### src/rtl/riscv_pkg.sv
// -----------------------------------------------------------------------------
// riscv_pkg
// Purpose : architectural address type shared by front-end blocks.
// Ports   : none (package).
// -----------------------------------------------------------------------------
package riscv_pkg;

    localparam int unsigned VLEN = 32;

    typedef logic [VLEN-1:0] addr_t;

endpackage : riscv_pkg

### src/rtl/tortoise_pkg.sv
// -----------------------------------------------------------------------------
// tortoise_pkg
// Purpose : predictor-side types: instruction class, branch update payload and
//           the default depth of the branch update queue.
// Ports   : none (package).
// -----------------------------------------------------------------------------
package tortoise_pkg;

    import riscv_pkg::*;

    localparam int unsigned BRANCH_UPDATE_DEPTH = 8;

    typedef enum logic [1:0] {
        NO_BRANCH      = 2'd0,
        PREDICT_TAKEN  = 2'd1,
        DIRECT_JUMP    = 2'd2,
        PREDICT_TARGET = 2'd3
    } predict_t;

    // One resolved outcome destined for the BHT/BTB update port.
    typedef struct packed {
        addr_t    pc;
        addr_t    target;
        logic     taken;
        predict_t btype;
    } branch_update_t;

    // Only classes that train a predictor table are worth queueing.
    function automatic logic needs_table_update(input predict_t t);
        return (t == PREDICT_TAKEN) || (t == PREDICT_TARGET);
    endfunction

endpackage : tortoise_pkg

### src/rtl/branch_update_fifo.sv
// -----------------------------------------------------------------------------
// branch_update_fifo
// Purpose : multi-write / single-read circular buffer of branch updates.
//           Writes arrive pre-compacted: slot k lands at wptr+k.
// Ports   : clk_i, rst_i (sync, active-high), clr_i (flush),
//           wr_en_i/wr_data_i (NR_WR compacted writes), pop_i,
//           head_c (entry at rptr), free_c (slots usable this cycle,
//           counting a same-cycle pop), count_o, full_o (registered).
//           With BRANCH_UPDATE_COALESCE_EN: upd_en_i/upd_target_i/upd_taken_i
//           rewrite the newest entry, tail_c exposes it.
// -----------------------------------------------------------------------------
module branch_update_fifo
    import tortoise_pkg::*;
#(
    parameter int unsigned DEPTH = BRANCH_UPDATE_DEPTH,
    parameter int unsigned NR_WR = 2,
    localparam int unsigned PTR_W = $clog2(DEPTH),
    localparam int unsigned CNT_W = PTR_W + 1
) (
    input  logic                        clk_i,
    input  logic                        rst_i,
    input  logic                        clr_i,
    input  logic [NR_WR-1:0]            wr_en_i,
    input  branch_update_t [NR_WR-1:0]  wr_data_i,
    input  logic                        pop_i,
`ifdef BRANCH_UPDATE_COALESCE_EN
    input  logic                        upd_en_i,
    input  riscv_pkg::addr_t            upd_target_i,
    input  logic                        upd_taken_i,
    output branch_update_t              tail_c,
`endif
    output branch_update_t              head_c,
    output logic [CNT_W-1:0]            free_c,
    output logic [CNT_W-1:0]            count_o,
    output logic                        full_o
);

    branch_update_t   mem_q [DEPTH];
    branch_update_t   mem_d [DEPTH];
    logic [PTR_W-1:0] wptr_q, wptr_d;
    logic [PTR_W-1:0] rptr_q, rptr_d;
    logic [CNT_W-1:0] count_q, count_d;
    logic [CNT_W-1:0] n_push;
    logic             full_q, full_d;

    assign head_c  = mem_q[rptr_q];
    assign free_c  = CNT_W'(DEPTH) - count_q + CNT_W'(pop_i);
    assign count_o = count_q;
    assign full_o  = full_q;
`ifdef BRANCH_UPDATE_COALESCE_EN
    assign tail_c  = mem_q[wptr_q - PTR_W'(1)];
`endif

    // Next pointers, count and storage contents.
    always_comb begin
        mem_d   = mem_q;
        wptr_d  = wptr_q;
        rptr_d  = rptr_q;
        count_d = count_q;
        n_push  = '0;
        if (clr_i) begin
            wptr_d  = '0;
            rptr_d  = '0;
            count_d = '0;
        end else begin
`ifdef BRANCH_UPDATE_COALESCE_EN
            if (upd_en_i) begin
                mem_d[wptr_q - PTR_W'(1)].target = upd_target_i;
                mem_d[wptr_q - PTR_W'(1)].taken  = upd_taken_i;
            end
`endif
            for (int unsigned k = 0; k < NR_WR; k++) begin
                if (wr_en_i[k]) begin
                    mem_d[wptr_q + PTR_W'(k)] = wr_data_i[k];
                    n_push = n_push + CNT_W'(1);
                end
            end
            wptr_d = wptr_q + PTR_W'(n_push);
            if (pop_i) begin
                rptr_d = rptr_q + PTR_W'(1);
            end
            count_d = count_q + n_push - CNT_W'(pop_i);
        end
        full_d = (count_d == CNT_W'(DEPTH));
    end

    // Valid tracking is reset; entry storage is not.
    always_ff @(posedge clk_i) begin
        if (rst_i) begin
            wptr_q  <= '0;
            rptr_q  <= '0;
            count_q <= '0;
            full_q  <= 1'b0;
        end else begin
            wptr_q  <= wptr_d;
            rptr_q  <= rptr_d;
            count_q <= count_d;
            full_q  <= full_d;
        end
    end

    always_ff @(posedge clk_i) begin
        mem_q <= mem_d;
    end

endmodule : branch_update_fifo

### src/rtl/branch_update_arbiter.sv
// -----------------------------------------------------------------------------
// branch_update_arbiter
// Purpose : funnels resolved branch outcomes from NR_COMMIT commit ports into
//           the single predictor fallback update port (fb_*), one per cycle,
//           through a circular queue. Outcomes that train no table are dropped
//           at the door.
// Ports   : clk_i, rst_i (sync, active-high), flush_i, debug_mode_i,
//           cm_valid_i/cm_pc_i/cm_target_i/cm_taken_i/cm_type_i (per port),
//           fb_valid_o/fb_branch_pc_o/fb_target_addr_o/fb_branch_taken_o/
//           fb_type_o (registered update), full_o (registered),
//           drop_o (combinational: an eligible outcome found no slot).
// Config  : `define BRANCH_UPDATE_COALESCE_EN merges an input matching the
//           newest queued entry (pc and type) into that entry.
// -----------------------------------------------------------------------------
module branch_update_arbiter
    import riscv_pkg::*;
    import tortoise_pkg::*;
#(
    parameter int unsigned NR_COMMIT = 2,
    parameter int unsigned DEPTH     = BRANCH_UPDATE_DEPTH
) (
    input  logic                      clk_i,
    input  logic                      rst_i,
    input  logic                      flush_i,
    input  logic                      debug_mode_i,
    input  logic [NR_COMMIT-1:0]      cm_valid_i,
    input  addr_t [NR_COMMIT-1:0]     cm_pc_i,
    input  addr_t [NR_COMMIT-1:0]     cm_target_i,
    input  logic [NR_COMMIT-1:0]      cm_taken_i,
    input  predict_t [NR_COMMIT-1:0]  cm_type_i,
    output logic                      fb_valid_o,
    output addr_t                     fb_branch_pc_o,
    output addr_t                     fb_target_addr_o,
    output logic                      fb_branch_taken_o,
    output predict_t                  fb_type_o,
    output logic                      full_o,
    output logic                      drop_o
);

    localparam int unsigned PTR_W  = $clog2(DEPTH);
    localparam int unsigned CNT_W  = PTR_W + 1;
    localparam int unsigned SLOT_W = (NR_COMMIT > 1) ? $clog2(NR_COMMIT) : 1;

    typedef enum logic [1:0] {
        IDLE  = 2'd0,
        DRAIN = 2'd1,
        FLUSH = 2'd2
    } state_e;

    state_e                        state_q, state_d;
    logic                          fb_valid_q, fb_valid_d;
    addr_t                         fb_pc_q, fb_pc_d;
    addr_t                         fb_target_q, fb_target_d;
    logic                          fb_taken_q, fb_taken_d;
    predict_t                      fb_type_q, fb_type_d;

    logic                          pop_c;
    logic                          drop_c;
    logic [NR_COMMIT-1:0]          wr_en_c;
    branch_update_t [NR_COMMIT-1:0] wr_data_c;
    logic [CNT_W-1:0]              slot_c;
    logic [CNT_W-1:0]              count_next_c;
    logic                          elig_c;

    branch_update_t                head_c;
    logic [CNT_W-1:0]              free_c;
    logic [CNT_W-1:0]              count_q;
    logic                          full_q;

`ifdef BRANCH_UPDATE_COALESCE_EN
    branch_update_t                tail_c;
    logic                          tail_ok_c;
    logic                          upd_en_c;
    addr_t                         upd_target_c;
    logic                          upd_taken_c;
`endif

    branch_update_fifo #(
        .DEPTH (DEPTH),
        .NR_WR (NR_COMMIT)
    ) u_fifo (
        .clk_i        (clk_i),
        .rst_i        (rst_i),
        .clr_i        (flush_i),
        .wr_en_i      (wr_en_c),
        .wr_data_i    (wr_data_c),
        .pop_i        (pop_c),
`ifdef BRANCH_UPDATE_COALESCE_EN
        .upd_en_i     (upd_en_c),
        .upd_target_i (upd_target_c),
        .upd_taken_i  (upd_taken_c),
        .tail_c       (tail_c),
`endif
        .head_c       (head_c),
        .free_c       (free_c),
        .count_o      (count_q),
        .full_o       (full_q)
    );

    // Eligibility filter, slot compaction, drain decision and next state.
    always_comb begin
        state_d      = state_q;
        fb_valid_d   = 1'b0;
        fb_pc_d      = fb_pc_q;
        fb_target_d  = fb_target_q;
        fb_taken_d   = fb_taken_q;
        fb_type_d    = fb_type_q;
        pop_c        = 1'b0;
        drop_c       = 1'b0;
        wr_en_c      = '0;
        wr_data_c    = '0;
        slot_c       = '0;
        count_next_c = count_q;
        elig_c       = 1'b0;
`ifdef BRANCH_UPDATE_COALESCE_EN
        tail_ok_c    = 1'b0;
        upd_en_c     = 1'b0;
        upd_target_c = '0;
        upd_taken_c  = 1'b0;
`endif
        if (flush_i) begin
            state_d = FLUSH;
        end else begin
            pop_c = (state_q != FLUSH) && (count_q != '0);
            if (pop_c) begin
                fb_valid_d  = 1'b1;
                fb_pc_d     = head_c.pc;
                fb_target_d = head_c.target;
                fb_taken_d  = head_c.taken;
                fb_type_d   = head_c.btype;
            end
`ifdef BRANCH_UPDATE_COALESCE_EN
            // The newest entry is off-limits while it is leaving this cycle.
            tail_ok_c = (count_q != '0) && !((count_q == CNT_W'(1)) && pop_c);
`endif
            for (int unsigned i = 0; i < NR_COMMIT; i++) begin
                elig_c = cm_valid_i[i] && !debug_mode_i && needs_table_update(cm_type_i[i]);
`ifdef BRANCH_UPDATE_COALESCE_EN
                // Matches are against the pre-cycle tail; a later port wins.
                if (elig_c && tail_ok_c && (cm_pc_i[i] == tail_c.pc)
                        && (cm_type_i[i] == tail_c.btype)) begin
                    upd_en_c     = 1'b1;
                    upd_target_c = cm_target_i[i];
                    upd_taken_c  = cm_taken_i[i];
                    elig_c       = 1'b0;
                end
`endif
                if (elig_c) begin
                    if (slot_c < free_c) begin
                        wr_en_c[SLOT_W'(slot_c)]        = 1'b1;
                        wr_data_c[SLOT_W'(slot_c)].pc     = cm_pc_i[i];
                        wr_data_c[SLOT_W'(slot_c)].target = cm_target_i[i];
                        wr_data_c[SLOT_W'(slot_c)].taken  = cm_taken_i[i];
                        wr_data_c[SLOT_W'(slot_c)].btype  = cm_type_i[i];
                        slot_c = slot_c + CNT_W'(1);
                    end else begin
                        drop_c = 1'b1;
                    end
                end
            end
            count_next_c = count_q - CNT_W'(pop_c) + slot_c;
            state_d      = (count_next_c != '0) ? DRAIN : IDLE;
        end
    end

    // State and registered update port.
    always_ff @(posedge clk_i) begin
        if (rst_i) begin
            state_q     <= IDLE;
            fb_valid_q  <= 1'b0;
            fb_pc_q     <= '0;
            fb_target_q <= '0;
            fb_taken_q  <= 1'b0;
            fb_type_q   <= NO_BRANCH;
        end else begin
            state_q     <= state_d;
            fb_valid_q  <= fb_valid_d;
            fb_pc_q     <= fb_pc_d;
            fb_target_q <= fb_target_d;
            fb_taken_q  <= fb_taken_d;
            fb_type_q   <= fb_type_d;
        end
    end

    assign fb_valid_o        = fb_valid_q;
    assign fb_branch_pc_o    = fb_pc_q;
    assign fb_target_addr_o  = fb_target_q;
    assign fb_branch_taken_o = fb_taken_q;
    assign fb_type_o         = fb_type_q;
    assign full_o            = full_q;
    assign drop_o            = drop_c;

endmodule : branch_update_arbiter

### config.mk
export PLATFORM = ihp-sg13g2
export DESIGN_NAME = branch_update_arbiter
export DESIGN_NICKNAME = d
export VERILOG_FILES = /design/src/rtl/riscv_pkg.sv /design/src/rtl/tortoise_pkg.sv /design/src/rtl/branch_update_fifo.sv /design/src/rtl/branch_update_arbiter.sv
export SDC_FILE = /design/constraint.sdc
export NUM_CORES = 2
export LEC_CHECK = 0
export ABC_AREA = 0
export BUFFER_PORTS_ARGS = -buffer_cell sg13g2_buf_2
export CORE_AREA = 18 18 482 439
export CTS_CLUSTER_DIAMETER = 50
export DETAILED_ROUTE_END_ITERATION = 6
export DIE_AREA = 0 0 500 457
export SLEW_MARGIN = 20
export SYNTH_ARGS = -nofsm -noshare
export SYNTH_HDL_FRONTEND = slang
export SYNTH_HIERARCHICAL = 1
export SYNTH_SLANG_ARGS = --single-unit
### constraint.sdc
create_clock -name clk_i -period 3.7 [get_ports clk_i]
set_input_delay 0.74 -clock clk_i [delete_from_list [all_inputs] [get_ports clk_i]]
set_output_delay 0.74 -clock clk_i [all_outputs]
set_load 0.005 [all_outputs]
==> flow_summary.yaml <==
status:
  outcome: "finished with violations"
  violations: "max-fanout violations"
global_routing:
  overflow: 0
  track_usage_pct: 8.326
  antenna_found_initial: 0
  grt_max_degree: 17
  grt_pass1_vias: 28640
  grt_pass1_wl_mm: 221.1
sta:
  setup_viol: 0
  fin_tns_setup_ns: 0
  maxSlewViolCount: 0
  relSlewSlack_pct: 79.09
  clock_skew_ns: 0.008113
  hold_violations: 0
  finalCriticalPeriod_ns: 3.195
  drv_fanout: 1
  max_freq_mhz: 313.0
  worst_pin_slew_ns: 0.5243
  fin_crit_sh_pct: 86.34
  rsz0062_at_grt: "no"
logic_synthesis:
  synth_area_mm2: 0.06753
  yosys_register_bits: 617
  yosysUniqueCellTypes: 38
  synth_warnings: 4
  synth_area_per_cell_um2: 19.05
  synthCells: 3544
  synthFlopType: "dfrbpq_1"
  ys_seq_area_share_pct: 44.76
clocking:
  clock_sinks: 617
  clk_path_buf_depth: 3
  cts-resized-gates: 0
  cts_hold_buf: 0
  cts_setup_buffers: 0
  numCtsBuffers: 124
  clkLatencyLatePin_ns: 0.36
  clock-root-buffer: "buf_16"
  cts_tree: "built"
  cts_htree_levels: 4
  clkSlewWorstSetupHoldPaths_ns: 0.02
min_path:
  hold_depth: 2
  hp-class: "reg2reg"
finish:
  synthToLayoutAreaGrowth_pct: 14.89
  n_antenna_cell: 0
  layout-drive-gt1-share_pct: 12.54
  finalInstanceArea_mm2: 0.07758
  multi_input_comb_area_mm2: 0.03009
  final-seq-area_mm2: 0.03023
  layout_common_cells: "617 x dfrbpq_1, 617 x tiehi, 470 x mux2_1"
  fin_cells: 4592
  n_fill_cell: 11840
  nets: 4657
power_and_ir_drop:
  seqPwrFrac_pct: 50.4
  ir_drop_mv: 5.957
  p_switching_mw: 3.174
  pwr_density_cell_mw_per_mm2: 243.9
  share_comb_of_total_power_pct: 6.1
  leakage_nw: 7767
  intPower_mw: 15.74
  p_total_mw: 18.92
  switching_share_pct: 16.77
  p_clk_share_pct: 43.6
die:
  die_h_um: 457
  num_rows: 111
  coreArea_mm2: 0.1946
  die_w_um: 500
  start_util_pct: 34.71
  tapCellCount: 0
  pin_count: 210
  die_area_mm2: 0.2285
placed_design:
  hpwl_mm: 115.7
  place_area_mm2: 0.07067
  port_buffers: 209
  dpl.cell_count: 4391
  place_congestion: 0.4974
routing:
  routed_wl_mm: 149.9
  viasPerCell: 5.921
  drc: 0
  vias: 27190
  firstDrtPassIters: 4
  ant_nets: 0
  wl_per_cell_um: 32.64
  drt-initial-drc-count: 1298
setup_path:
  path_class: "in2reg"
  reg2reg_depth: 18
  cp-start-kind: "input pin"
  critical_path_required_ns: 3.93
  path_max_fanout: 8
  worstPathArrival_ns: 3.43
  crit_path_end_kind: "flop"
job:
  max_cap_viol_count: 0
-- flip-flops by register name (all words and copies together) (netlist names) --
signal and cells:
fb_type_o 2, fb_target_addr_o 32, fb_valid_o 1, u_fifo/count_o 4
fb_branch_pc_o 32, state_q 2, u_fifo/full_o 1, u_fifo/rptr_q 3
u_fifo/mem_q 536, u_fifo/wptr_q 3, fb_branch_taken_o 1
-- layer usage --
layer | wire length, µm | vias up | track usage (%)
Metal1 | - | 14210 | -
Metal2 | 74100 | 12510 | 18.66
Metal3 | 72690 | 465 | 14.88
Metal4 | 3095 | 4 | 0.06513
Metal5 | 16 | - | 0
-- cell families (layout without fill, tap and decap cells) --
group / Yosys count / after routing / synth area share (%)
simple gates: 967 / 967 / 11.80
compound gates: 831 / 831 / 12.19
flops: 617 / 617 / 44.76
mux: 605 / 605 / 20.22
buf+inv: 506 / 939 / 10.66
xor+xnor: 16 / 16 / 0.3439
other cells: 2 / 617 / 0.02150
-- through the flow --
step	worst slack, ns	util [%]	hold WS [ns]
after floorplan	0.7252	-	0.2619
after global placement	0.2145	36.33	0.2719
after detailed placement	0.1328	36.33	0.2756
after CTS	0.5068	39.88	0.2819
after global routing	0.2468	39.88	0.2976
final	0.5054	39.88	0.2807
-- worst max-delay path, stage by stage --
cell and delay (ns):
buf_2 0.10, or3_1 0.20, inv_4 0.05, nor2b_1 0.06, nor2b_1 0.10, xor2_1 0.20, nor3_2 0.09, nor3_2 0.12
nor2b_1 0.31, nand2_2 0.17, or2_1 0.25, a21oi_2 0.33, buf_2 0.20, buf_2 0.16, buf_1 0.19, nor2_1 0.08
a21oi_2 0.06
-- Yosys cell counts, types with 68 or more instances --
cell	n	share of area, %
buf_1	124	1.3
nor2b_1	146	2.0
mux2_1	470	13
nor2_1	157	1.7
mux4_1	134	7.6
buf_2	100	1.3
nand2_1	346	3.7
o21ai_1	209	2.8
dfrbpq_1	617	45
a22oi_1	68	1.1
buf_8	125	4.4
a21oi_2	100	2.1
and2_1	271	3.6
inv_1	70	0.56
a21oi_1	448	6.0
-- layout make-up --
| cell class | instances | area share (%) |
|---|---|---|
| repair buffers | 667 | 7.077 |
| flip-flops and latches | 617 | 38.96 |
| tie cells | 617 | 5.772 |
| clock buffers | 154 | 8.471 |
| inverters | 71 | 0.5052 |
| multi-input cells | 2419 | 38.78 |
| clock inverters | 47 | 0.4303 |
-- power groups by stage --
| stage | sequential [mW] | combinational (mW) | clock, mW |
|---|---|---|---|
| after floorplan | 9.56 | 0.893 | 0 |
| after global placement | 9.60 | 1.12 | 0 |
| after detailed placement | 9.61 | 1.13 | 0 |
| after CTS | 9.53 | 1.14 | 8.27 |
| after global routing | 9.55 | 1.26 | 8.55 |
| final | 9.54 | 1.15 | 8.24 |
-- path summary, 6_finish.rpt --
kind                                     endpoint              start  slack [ns]
worst max-delay path            u_fifo/mem_q[499]            flush_i        0.51
worst min-delay path            u_fifo/mem_q[326]  u_fifo/mem_q[326]        0.28
worst max register to register  u_fifo/mem_q[499]  u_fifo/count_o[3]        0.51
worst min register to register  u_fifo/mem_q[326]  u_fifo/mem_q[326]        0.28
(Power assumes the default switching activity.)
